**src/rtl/prim_pad_attr_seq.sv**
```systemverilog
// rtl/prim_pad_attr_seq.sv - multi-pad attribute register bank with WARL masking and break-before-make updates
module prim_pad_attr_seq #(
    parameter int unsigned NumPads      = 4,
    parameter int unsigned AttrDw       = 8,
    parameter int unsigned PadType      = 0,
    parameter int unsigned SettleCycles = 3,
    parameter logic [AttrDw-1:0] ResetAttr = '0,
    parameter logic [AttrDw-1:0] SafeAttr  = '0,
    localparam int unsigned AW = (NumPads > 1) ? $clog2(NumPads) : 1
) (
    input  logic                      clk_i,
    input  logic                      rst_i,
    input  logic                      req_i,
    input  logic                      we_i,
    input  logic [AW-1:0]             addr_i,
    input  logic [AttrDw-1:0]         wdata_i,
    output logic                      gnt_o,
    output logic                      rvalid_o,
    output logic [AttrDw-1:0]         rdata_o,
    output logic                      err_o,
    output logic                      busy_o,
    output logic [NumPads*AttrDw-1:0] attr_o,
    output logic [AttrDw-1:0]         warl_mask_o
);

    // Generic pads only implement the two low attribute bits; full pads implement all of them.
    localparam logic [AttrDw-1:0] Mask = (PadType == 1) ? AttrDw'(2'b11) : {AttrDw{1'b1}};
    localparam logic [AttrDw-1:0] ResetM = ResetAttr & Mask;
    localparam logic [AttrDw-1:0] SafeM  = SafeAttr & Mask;

    // Counter is sized for the settle length; kept at least one bit wide so S=0 still elaborates.
    localparam int unsigned CW    = (SettleCycles > 0) ? $clog2(SettleCycles + 1) : 1;
    localparam int unsigned SLoad = (SettleCycles > 0) ? SettleCycles - 1 : 0;

    typedef enum logic [1:0] {
        IDLE  = 2'd0,
        SAFE  = 2'd1,
        APPLY = 2'd2
    } state_e;

    state_e              state_q;
    state_e              state_d;
    logic [CW-1:0]       cnt_q;
    logic [AW-1:0]       idx_q;
    logic [AttrDw-1:0]   val_q;
    logic [AttrDw-1:0]   attr_q [NumPads];

    logic                addr_ok;
    logic                gnt;
    logic                acc_err;
    logic                acc_rd;
    logic                acc_wr;

    // Out-of-range pad indices are possible when NumPads is not a power of two.
    assign addr_ok = ({1'b0, addr_i} < (AW + 1)'(NumPads));

    // Next-state and access decode; accesses are only taken while idle.
    always_comb begin
        state_d = state_q;
        gnt     = 1'b0;
        acc_err = 1'b0;
        acc_rd  = 1'b0;
        acc_wr  = 1'b0;
        case (state_q)
            IDLE: begin
                gnt = req_i;
                if (req_i) begin
                    if (!addr_ok) begin
                        acc_err = 1'b1;
                    end else if (!we_i) begin
                        acc_rd = 1'b1;
                    end else begin
                        acc_wr = 1'b1;
                        if (SettleCycles > 0) begin
                            state_d = SAFE;
                        end else begin
                            state_d = APPLY;
                        end
                    end
                end
            end
            SAFE: begin
                if (cnt_q == '0) begin
                    state_d = APPLY;
                end
            end
            APPLY: begin
                state_d = IDLE;
            end
            default: begin
                state_d = IDLE;
            end
        endcase
    end

    // State register.
    always_ff @(posedge clk_i) begin
        if (rst_i) begin
            state_q <= IDLE;
        end else begin
            state_q <= state_d;
        end
    end

    // Attribute storage, settle counter and single-cycle response generation.
    always_ff @(posedge clk_i) begin
        if (rst_i) begin
            for (int i = 0; i < int'(NumPads); i++) begin
                attr_q[i] <= ResetM;
            end
            cnt_q    <= '0;
            idx_q    <= '0;
            val_q    <= '0;
            rvalid_o <= 1'b0;
            err_o    <= 1'b0;
            rdata_o  <= '0;
        end else begin
            rvalid_o <= 1'b0;
            err_o    <= 1'b0;
            rdata_o  <= '0;
            if (acc_err) begin
                rvalid_o <= 1'b1;
                err_o    <= 1'b1;
            end else if (acc_rd) begin
                rvalid_o <= 1'b1;
                rdata_o  <= attr_q[addr_i];
            end else if (acc_wr) begin
                idx_q <= addr_i;
                val_q <= wdata_i & Mask;
                if (SettleCycles > 0) begin
                    attr_q[addr_i] <= SafeM;
                    cnt_q          <= CW'(SLoad);
                end else begin
                    attr_q[addr_i] <= wdata_i & Mask;
                    rvalid_o       <= 1'b1;
                end
            end
            if (state_q == SAFE) begin
                if (cnt_q == '0) begin
                    attr_q[idx_q] <= val_q;
                    rvalid_o      <= 1'b1;
                end else begin
                    cnt_q <= cnt_q - 1'b1;
                end
            end
        end
    end

    for (genvar g = 0; g < int'(NumPads); g++) begin : g_attr
        assign attr_o[g*AttrDw +: AttrDw] = attr_q[g];
    end

    assign gnt_o       = gnt;
    assign busy_o      = (state_q != IDLE);
    assign warl_mask_o = Mask;

endmodule

```
**config.mk**
```make
export PLATFORM = ihp-sg13g2
export DESIGN_NAME = prim_pad_attr_seq
export DESIGN_NICKNAME = d
export VERILOG_FILES = /design/src/rtl/prim_pad_attr_seq.sv
export SDC_FILE = /design/constraint.sdc
export NUM_CORES = 1
export LEC_CHECK = 0
export BUFFER_PORTS_ARGS = -buffer_cell sg13g2_buf_2
export CAP_MARGIN = 25
export CORE_MARGIN = 20
export CORE_UTILIZATION = 35
export CTS_CLUSTER_SIZE = 7
export DETAILED_ROUTE_END_ITERATION = 8
export PLACE_DENSITY_LB_ADDON = 0.12
export SLEW_MARGIN = 20
export SYNTH_ARGS = -nofsm -noshare
export SYNTH_HDL_FRONTEND = slang
export SYNTH_SLANG_ARGS = --single-unit
```
**constraint.sdc**
```tcl
create_clock -name clk_i -period 1.4 [get_ports clk_i]
set_input_delay 0.28 -clock clk_i [delete_from_list [all_inputs] [get_ports clk_i]]
set_output_delay 0.28 -clock clk_i [all_outputs]
set_load 0.05 [all_outputs]
```
=== Word level (Yosys, flattened, before mapping) ===
Memory sizes are Yosys's and may differ from the RTL's. A register that Yosys moved wholly into a read port is not among the register bits.
Index checks and enable logic that the tools add are counted.

* Flip-flop bits (word level): 15
* RAM bits: 32
* Input bits: 14
* Output and inout port bits: 52
* Logic and storage cells: 54
* Memories: 1

{| class="wikitable"
|+ Memories
! memory !! words !! bits a word !! read ports !! clocked after Yosys merged registers in !! write ports !! RTL line !! text
|-
| attr_q || 4 || 8 || 5 || 1 || 4 || 46 || <nowiki>logic [AttrDw-1:0] attr_q [NumPads];</nowiki>
|}

* Add/subtract/negate cells: 1
* Equal/unequal tests: 4
* Muxes and demuxes: 34
* Bitwise gates (word level): 1
* Reduce and logical (&&, ||, !) cells: 8

{| class="wikitable"
|+ Operators with widths
! cell !! count
|-
| 2-to-1 mux 1 bit || 22
|-
| 2-to-1 mux 2 bit || 9
|-
| 2-to-1 mux 8 bit || 2
|-
| OR reduction 8 bit || 2
|-
| inequality test 2 bit, second input constant || 3
|-
| logical NOT 2 bit || 2
|-
| one-hot mux 2 bit (2 select lines) || 1
|-
| AND reduction 3 bit || 1
|-
| equality test 2 x 1 -> 1 bit, second input constant || 1
|-
| AND reduction 2 bit || 1
|-
| nonzero test 2 bit || 1
|-
| OR reduction 2 bit || 1
|-
| subtractor 2 x 1 -> 2 bit, second input constant || 1
|-
| inverter 1 bit || 1
|}

=== Longest topological paths before layout ===
Gate-level depths: netlist of run 1.

* Depth in word-level cells: 10
* Mapped depth: 7

=== Least setup slack after synthesis of run 1 ===
No wires, ideal clock.

* Kind: input port to flip-flop
* From: input rst_i
* To: memory attr_q[3][0]
* Arrival time: 1,029 ps
* Data required time: 1,276 ps
* Slack: 247 ps
* Stages on the path: 7
* Buffers on the path: 3
* Cells stage by stage: buf_4 -> nor3_2 -> buf_8 -> a22oi_1 -> nand3_1 -> buf_2 -> mux2_1

{| class="wikitable"
|+ RTL lines
! what !! RTL line !! text
|-
| start: declaration || 12 || <nowiki>input logic rst_i,</nowiki>
|-
| end: declaration || 46 ||
|}

==> results of run 1 <==
worst min path at each step:
stage                     cells past startpoint        from  slack, ns        to
after floorplan                               2    cnt_q[0]       0.27  cnt_q[0]
after global placement                        2    cnt_q[1]       0.30  cnt_q[1]
after detailed placement                      2    cnt_q[1]       0.29  cnt_q[1]
after CTS                                     3  wdata_i[3]       0.20  val_q[3]
after global routing                          3  wdata_i[3]       0.18  val_q[3]
final                                         3  wdata_i[3]       0.21  val_q[3]
cell usage after synthesis:
master    count  share of area
nor2_1        3         0.0047
tiehi         1         0.0016
buf_8         1         0.0051
nand2b_2      1         0.0031
nor3_2        1         0.0035
nand3_1       2         0.0039
buf_4         4          0.013
and3_2        1         0.0027
o21ai_1       4         0.0079
dfrbpq_1     55           0.58
mux4_1        8          0.066
buf_2         2         0.0039
inv_1        16          0.019
buf_1        15          0.024
nand2b_1      4         0.0079
a21oi_1       2         0.0039
mux2_1       32           0.13
nor2b_1      32          0.063
and2_1       10          0.020
tielo         1         0.0016
a22oi_1      12          0.028
or2_1         2         0.0039
nand3b_1      1         0.0027
a21o_1        1         0.0027
area by class of cell:
cell class | instances | area, um^2 | area share
clock buffers | 9 | 131 | 0.0230
multi-input cells | 116 | 1610 | 0.284
repair buffers | 76 | 691 | 0.122
tie cells | 64 | 464 | 0.0817
clock inverters | 1 | 5.44 | 0.000957
flip-flops and latches | 55 | 2690 | 0.474
inverters | 16 | 87.1 | 0.0153
cell families (layout without fill, tap and decap cells):
group / after synthesis / in the layout
AND/OR/NAND/NOR: 57 / 57
flip-flops: 55 / 55
multiplexers: 40 / 40
buffers and inverters: 38 / 102
AO/OA/AOI/OAI: 19 / 19
other: 2 / 64
per-layer routing:
metal   vias up  wire (um)  track usage
Metal5        -          0            0
Metal4        0         86            0
Metal3       15       4030       0.0861
Metal2      731       4640        0.127
Metal1      939          -            -
state kept, by name, indices dropped and copies added (netlist names):
signal    flops
val_q         8
attr_q       32
idx_q         2
rdata_o       8
rvalid_o      1
cnt_q         2
state_q       2
power by group through the flow:
stage	clock [mW]	combinational [mW]	sequential, mW
finish	0.573	0.219	2.15
global route	0.650	0.239	2.15
CTS	0.598	0.220	2.15
detailed placement	0	0.219	2.18
global placement	0	0.218	2.18
floorplan	0	0.163	2.19
critical path, stage by stage (launching register included):
cell      delay (ns)
dfrbpq_1        0.18
nand2b_2        0.15
nor3_2          0.18
a22oi_1         0.15
or2_1           0.15
buf_1           0.12
mux2_1          0.15
metrics by stage:
| step | utilization | power [mW] | hold WS, ns |
|---|---|---|---|
| finish | 0.452 | 2.94 | 0.210 |
| global route | 0.452 | 3.04 | 0.183 |
| CTS | 0.452 | 2.97 | 0.195 |
| detailed placement | 0.441 | 2.40 | 0.294 |
| global placement | 0.441 | 2.40 | 0.298 |
| floorplan | - | 2.35 | 0.273 |
==> metrics.txt, run 1 <==
most frequent cells in the layout 63 x tiehi, 59 x buf_2, 55 x dfrbpq_1; first-pass GRT wire length approximately 13000 um; Fin. Hold Viols 0; Worst Reg-to-Reg Cells 6; commonest non-fill, non-tap cell in the layout tiehi; final setup violation count 0; Pwr per Cell Area between 500 and 600 nW/um^2; # fillers 754; RSZ-0062 raised after global routing no; RR Endpoint attr_q[0][7]; post-synthesis compound-gate area fraction 0.0427; crit path capture attr_q[0][7]; synthesis-to-layout area growth 23.1%; MaxCap Viol Count 0; Max Freq slightly above 800 MHz; die footprint between 20000 and 25000 um^2; setup tns final 0 ns; drt drc 0; sw power 467 uW; final setup margin slightly below 0.2 ns; H-tree depth 3; Syn Inst Count 211; pin count of the biggest net entering global routing 9; Die Span X between 150 and 200 um; Comb power frac 0.074; vias in the first global route 1841; DP Area about 5600 um^2; Top Ports between 60 and 70; GP Congestion 0.503; Total GRT Usage 0.0520; Die H 155 um; port bufs 56; worst reg2reg startpoint state_q[1]; DP HPWL ~6900 um; synthesized flop and latch total 55; HP Class primary input to flop; number of synthesis warnings 1; # nets final 352; Post-Syn Area 4620 um^2; crit end category flop; Tap Cells 0; min Tclk post-route around 1.2 ns; R2R Setup Slk around 0.19 ns; postcts setup bufs 0; Initial Utilization 0.367; DR vias about 1.7k; Post-Route WL around 8800 um; Slew HR 0.911; core area 12600 um^2; Worst Tran Pin Value roughly 0.22 ns; share of cells above drive strength 1 0.217; gr ovfl total 0; sequential share of power 0.731; status complete, no violations; crit path DAT around 1.3 ns; fin cells roughly 340; Final Cycle Share 0.862; clock buffer depth 2; vias per cell about 5; max-fanout violation count 0; initial antenna violation count 0; switching fraction of total power 0.159; xor/xnor share of the synthesized area 0; 1st-pass router iterations 4; Place WS approximately 0.11 ns; fraction of the mapped netlist area in simple logic gates 0.115; Distinct cells, synth 24; CP Launch Type flop; max-slew violations 0; diode count 0; crit path kind flop to flop; num rows 29; CTS resizes 0; clk slew on worst S/H paths 0.05 ns; largest family of logic cells by synthesized area multiplexers; worst vdd ir 4.43 mV; clock buffer count from CTS 9; Clk pwr share 0.195; Leak 455 nW; ANT nets after route 0; Worst Skew roughly 0.0048 ns; Max FO, Critical Path 6; Syn Area/Cell 21.9 um^2; clock sink count 55; sequential share of the synthesized area 0.583; CTS tree done; Inst Count DP ~330; root buf cell buf_4; Crit. Startpoint state_q[1]; DRT iter0 DRCs 58; Clock Latency Late Sink about 0.24 ns; routed length per placed instance 26.0 um; Required @ worst endpoint around 1.5 ns; Power Internal roughly 2.5 mW; mux cell area share after synthesis 0.192; final instance area between 5000 and 6000 um^2; Post-CTS Hold Buffers 0
(Power assumes the default switching activity.)
==> inputs of run 2 (changes only) <==
--- a/config.mk
+++ b/config.mk
@@ -6,9 +6,9 @@
 export NUM_CORES = 1
 export LEC_CHECK = 0
 export BUFFER_PORTS_ARGS = -buffer_cell sg13g2_buf_2
-export CAP_MARGIN = 25
+export CAP_MARGIN = 40
 export CORE_MARGIN = 20
-export CORE_UTILIZATION = 35
+export CORE_UTILIZATION = 54
 export CTS_CLUSTER_SIZE = 7
 export DETAILED_ROUTE_END_ITERATION = 8
 export PLACE_DENSITY_LB_ADDON = 0.12
==> run 2 against run 1 <==
  * Global-route usage is 1.4 points higher
  * Wire length decreased by 6.2%
  * Count of clock-buffer cells in the layout is the same
  * Register-to-register slack got worse by 0.03 ns
  * Cell count decreased by 0.30%
  * Sequential cell count is the same
  * Critical path type unchanged
  * Critical endpoint unchanged
==> metrics.txt, run 2 (synthesized netlist as in run 1, its figures left out) <==
status complete, no violations; initial antenna violation count 0; Final Cycle Share 0.885; 1st-pass router iterations 4; crit-path max cell delay ~0.28 ns; synthesis-to-layout area growth 22.4%; max-fanout violation count 0; DR vias 1667; Comb power frac 0.072; DRT iter0 DRCs 91; Cells on Worst Hold Path 3; Worst path slowest cell or2_1; HP Class primary input to flop; setup tns final 0 ns; H-tree depth 3; Die Span X between 100 and 150 um; MaxCap Viol Count 0; Slew HR 0.883; Total GRT Usage 0.0661; Biggest register attr_q; Die H between 100 and 150 um; clk slew on worst S/H paths 0.05 ns; RR Endpoint attr_q[0][7]; Clk pwr share 0.191; min-delay src wdata_i[0]; Crit. Startpoint state_q[0]; Fin. Hold Viols 0; clock buffer depth 2; first-pass GRT wire length approximately 12000 um; vias per cell a little under 5; pin count of the biggest net entering global routing 9; clock sink count 55; ANT nets after route 0; Clock Latency Late Sink between 0.2 and 0.25 ns; worst hold endpoint val_q[0]; CP Launch Type flop; Leak ~170 nW; die footprint between 15000 and 20000 um^2; crit path kind flop to flop; RSZ-0062 raised after global routing no; R2R Setup Slk around 0.16 ns; num rows 23; worst reg2reg startpoint state_q[0]; Tap Cells 0; min Tclk post-route about 1.2 ns; commonest non-fill, non-tap cell in the layout tiehi; diode count 0; routed length per placed instance roughly 24 um; sw power 450 uW; gr ovfl total 0; Pwr per Cell Area ~520 nW/um^2; Post-Route WL 8210 um; Power Internal between 2 and 2.5 mW; CP Cell Sequence nor2_1 > and3_2 > a22oi_1 > or2_1 > mux2_1; Worst Reg-to-Reg Cells 5; Max FO, Critical Path 8; postcts setup bufs 0; CTS resizes 0; Worst Skew around 0.0072 ns; top flop regs attr_q: 32 flops, rdata_o: 8 flops, val_q: 8 flops; max reg flops 32; DP HPWL approximately 6500 um; Post-CTS Hold Buffers 0; vias in the first global route roughly 1.8k; Required @ worst endpoint between 1.5 and 2 ns; share of cells above drive strength 1 0.211; # fillers 392; crit end category flop; core area 8010 um^2; Worst Tran Pin Value about 0.29 ns; total power around 2.9 mW; sequential share of power 0.737; clock buffer count from CTS 9; crit path DAT ~1.4 ns; # nets final approximately 350; root buf cell buf_4; drt drc 0; GP Congestion 0.496; worst vdd ir roughly 3.6 mV; final setup violation count 0; max-slew violations 0; Initial Utilization 0.577; most frequent cells in the layout 63 x tiehi, 58 x buf_2, 55 x dfrbpq_1; CTS tree done; Top Ports 66; switching fraction of total power 0.154; Max Freq 807 MHz; port bufs 56
## run 2: cell types whose count changed in the layout (fill, tap and decap cells not counted)
cell | previous run | this run
buf_4 | 9 | 10
buf_2 | 59 | 58
buf_8 | 2 | 0
buf_1 | 15 | 16
## run 2: worst max-delay path by stage
stage                   endpoint  slack (ns)  depth (start not counted)
detailed placement  attr_q[0][7]        0.07                          6
CTS                 attr_q[0][7]        0.15                          5
floorplan           attr_q[3][0]        0.25                          7
global placement    attr_q[0][7]        0.09                          6
finish              attr_q[0][7]        0.16                          5
global route        attr_q[0][7]        0.07                          5
## run 2: worst max-delay path, delay by kind of cell (launching register included)
family / cells / cell delay [ns]
muxes: 1 / 0.19
DFF: 1 / 0.19
AOI/OAI and AO/OA: 1 / 0.12
and+or+nand+nor: 3 / 0.62
## run 2: per-layer routing
metal / vias up / routed length (um) / track usage
Metal2: 717 / 4760 / 0.178
Metal4: 0 / 47 / 0
Metal5: - / 0 / 0
Metal3: 10 / 3400 / 0.0972
Metal1: 940 / - / -
## run 2: cell type report
type	instances	area [um^2]	share of cell area
clock buffers	9	131	0.0231
clock inverters	1	5.44	0.000963
inverters	16	87.1	0.0154
multi-input cells	116	1610	0.286
flip-flops and latches	55	2690	0.477
tie cells	64	464	0.0822
repair buffers	75	657	0.116
## run 2: metrics by stage
| stage | setup WS, ns | instances | cell area [um^2] | hold WS, ns | util |
|---|---|---|---|---|---|
| 6_report | 0.161 | 336 | 5650 | 0.214 | 0.706 |
| 5_1_grt | 0.0737 | 336 | 5650 | 0.205 | 0.706 |
| 4_1_cts | 0.149 | 336 | 5650 | 0.207 | 0.706 |
| 3_5_place_dp | 0.0694 | 326 | 5520 | 0.298 | 0.689 |
| 3_3_place_gp | 0.0943 | 326 | 5520 | 0.294 | 0.689 |
| 2_1_floorplan | 0.247 | 273 | 5070 | 0.273 | - |
## run 2: power by group through the flow
| stage | clock network (mW) | logic [mW] | registers, mW |
|---|---|---|---|
| detailed placement | 0 | 0.208 | 2.18 |
| CTS | 0.577 | 0.208 | 2.15 |
| floorplan | 0 | 0.163 | 2.19 |
| global route | 0.629 | 0.228 | 2.15 |
| finish | 0.556 | 0.211 | 2.15 |
| global placement | 0 | 0.207 | 2.18 |
==> inputs of run 3 (changes only) <==
--- a/config.mk
+++ b/config.mk
@@ -8,11 +8,10 @@
 export BUFFER_PORTS_ARGS = -buffer_cell sg13g2_buf_2
 export CAP_MARGIN = 40
 export CORE_MARGIN = 20
-export CORE_UTILIZATION = 54
+export CORE_UTILIZATION = 53
 export CTS_CLUSTER_SIZE = 7
 export DETAILED_ROUTE_END_ITERATION = 8
 export PLACE_DENSITY_LB_ADDON = 0.12
-export SLEW_MARGIN = 20
 export SYNTH_ARGS = -nofsm -noshare
 export SYNTH_HDL_FRONTEND = slang
 export SYNTH_SLANG_ARGS = --single-unit
==> run 3 against run 2 <==
  * Combinational power barely moved
  * Non-clock buffer count fell by 3
  * Critical path depth did not move
  * Fmax fell by 5.9%
  * Via count rose by 1.3%
  * First-iteration DRC count fell by 18%
  * Sequential share of layout area rose by 0.22 points
  * Largest cell class unchanged
  * Highest routed layer unchanged
==> metrics.txt, run 3 (synthesized netlist as in run 1, its figures left out) <==
crit-path max cell delay roughly 0.28 ns; total power roughly 3 mW; family with the most delay on the worst path simple AND/OR/NAND/NOR gates; RSZ-0062 raised after global routing no; clock sink count 55; first-pass GRT wire length around 13000 um; min Tclk post-route 1.32 ns; Die Span X about 130 um; Max Freq ~760 MHz; # nets final roughly 350; ANT nets after route 0; Total GRT Usage 0.0668; core area around 8100 um^2; Biggest register attr_q; Post-CTS Hold Buffers 0; DRT iter0 DRCs 75; Final Cycle Share 0.941; H-tree depth 3; crit path kind flop to flop; clock buffer depth 2; WP depth 5; Worst path slowest cell or2_1; root buf cell buf_4; Clk pwr share 0.192; 1st-pass router iterations 5; Top Ports 66; clock buffer count from CTS 9; Die H 133 um; top flop regs attr_q: 32 flops, rdata_o: 8 flops, val_q: 8 flops; final setup margin 0.0832 ns; max reg flops 32; drt drc 0; Tap Cells 0; initial antenna violation count 0; final setup violation count 0; MaxCap Viol Count 0; HP Class primary input to flop; setup tns final 0 ns; clk slew on worst S/H paths 0.05 ns; Layout Utilization 0.695; Cells on Worst Hold Path 3; diode count 0; Worst Skew approximately 0.0055 ns; Place WS 0.0353 ns; Inst Count DP 323; Required @ worst endpoint ~1.5 ns; CTS tree done; area occupied by multi-input gates around 1600 um^2; status complete, no violations; DR vias around 1.7k; switching fraction of total power 0.156; routed length per placed instance 25.3 um; CP Buf/Inv Count 0; fin cells between 300 and 400; die footprint 17800 um^2; sw power roughly 460 uW; Post-Route WL 8420 um; worst vdd ir about 4.8 mV; Power Internal 2.47 mW; postcts setup bufs 0; Initial Utilization 0.571; num rows 23; max-fanout violation count 0; max-slew violations 0; CP Launch Type flop; Hold Slack ~0.22 ns; GP Congestion roughly 0.5; Pwr per Cell Area between 500 and 600 nW/um^2; CP Cell Sequence nor2_1 > and3_2 > a22oi_1 > or2_1 > mux2_1; Clock Latency Late Sink between 0.2 and 0.25 ns; DP HPWL approximately 6600 um; commonest non-fill, non-tap cell in the layout tiehi; final instance area about 5600 um^2; pin count of the biggest net entering global routing 9; most frequent cells in the layout 63 x tiehi, 60 x buf_2, 55 x dfrbpq_1; register area around 2700 um^2; Worst Tran Pin Value between 0.2 and 0.3 ns; Slew HR 0.894; port bufs between 50 and 60; vias in the first global route 1805; CTS resizes 0; vias per cell between 5 and 6; sequential share of power 0.736; Worst Reg-to-Reg Cells 5; Fin. Hold Viols 0; share of cells above drive strength 1 0.216; crit end category flop; gr ovfl total 0; Max FO, Critical Path 8; Comb power frac 0.072; synthesis-to-layout area growth 21.8%; crit path DAT 1.43 ns; DP Area 5490 um^2; # fillers 390; Leak approximately 180 nW
-- run 3: changes by cell type in the layout (fill, tap and decap cells not counted), sizes merged --
cell	change
buf	-3
-- run 3: worst paths after layout --
kind,startpoint,to,slack [ns]
worst max register to register,state_q[0],attr_q[0][3],0.08
worst min-delay path,wdata_i[5],val_q[5],0.22
worst max-delay path,state_q[0],attr_q[0][3],0.08
worst min register to register,cnt_q[0],cnt_q[0],0.30
-- run 3: cell type report --
type | count | area share
clock buffer | 9 | 0.0232
sequential | 55 | 0.479
timing repair buffer | 72 | 0.112
multi-input combinational | 116 | 0.287
inverter | 16 | 0.0155
tie | 64 | 0.0825
clock inverter | 1 | 0.000967
-- run 3: power groups by stage --
stage	logic [mW]	clock network, mW	registers [mW]
after floorplan	0.163	0	2.19
after global placement	0.204	0	2.18
after detailed placement	0.206	0	2.18
after CTS	0.207	0.583	2.15
after global routing	0.226	0.631	2.15
final	0.210	0.562	2.15
-- run 3: worst register-to-register path: stages (launching register included) --
cell and delay, ns:
dfrbpq_1 0.20, nor2_1 0.16, and3_2 0.24, a22oi_1 0.13, or2_1 0.28, mux2_1 0.19
-- run 3: layer usage --
layer / global-route usage / vias up / routed length [um]
Metal5: 0 / - / 0
Metal1: - / 930 / -
Metal4: 0.00161 / 0 / 178
Metal2: 0.172 / 729 / 4520
Metal3: 0.103 / 30 / 3730
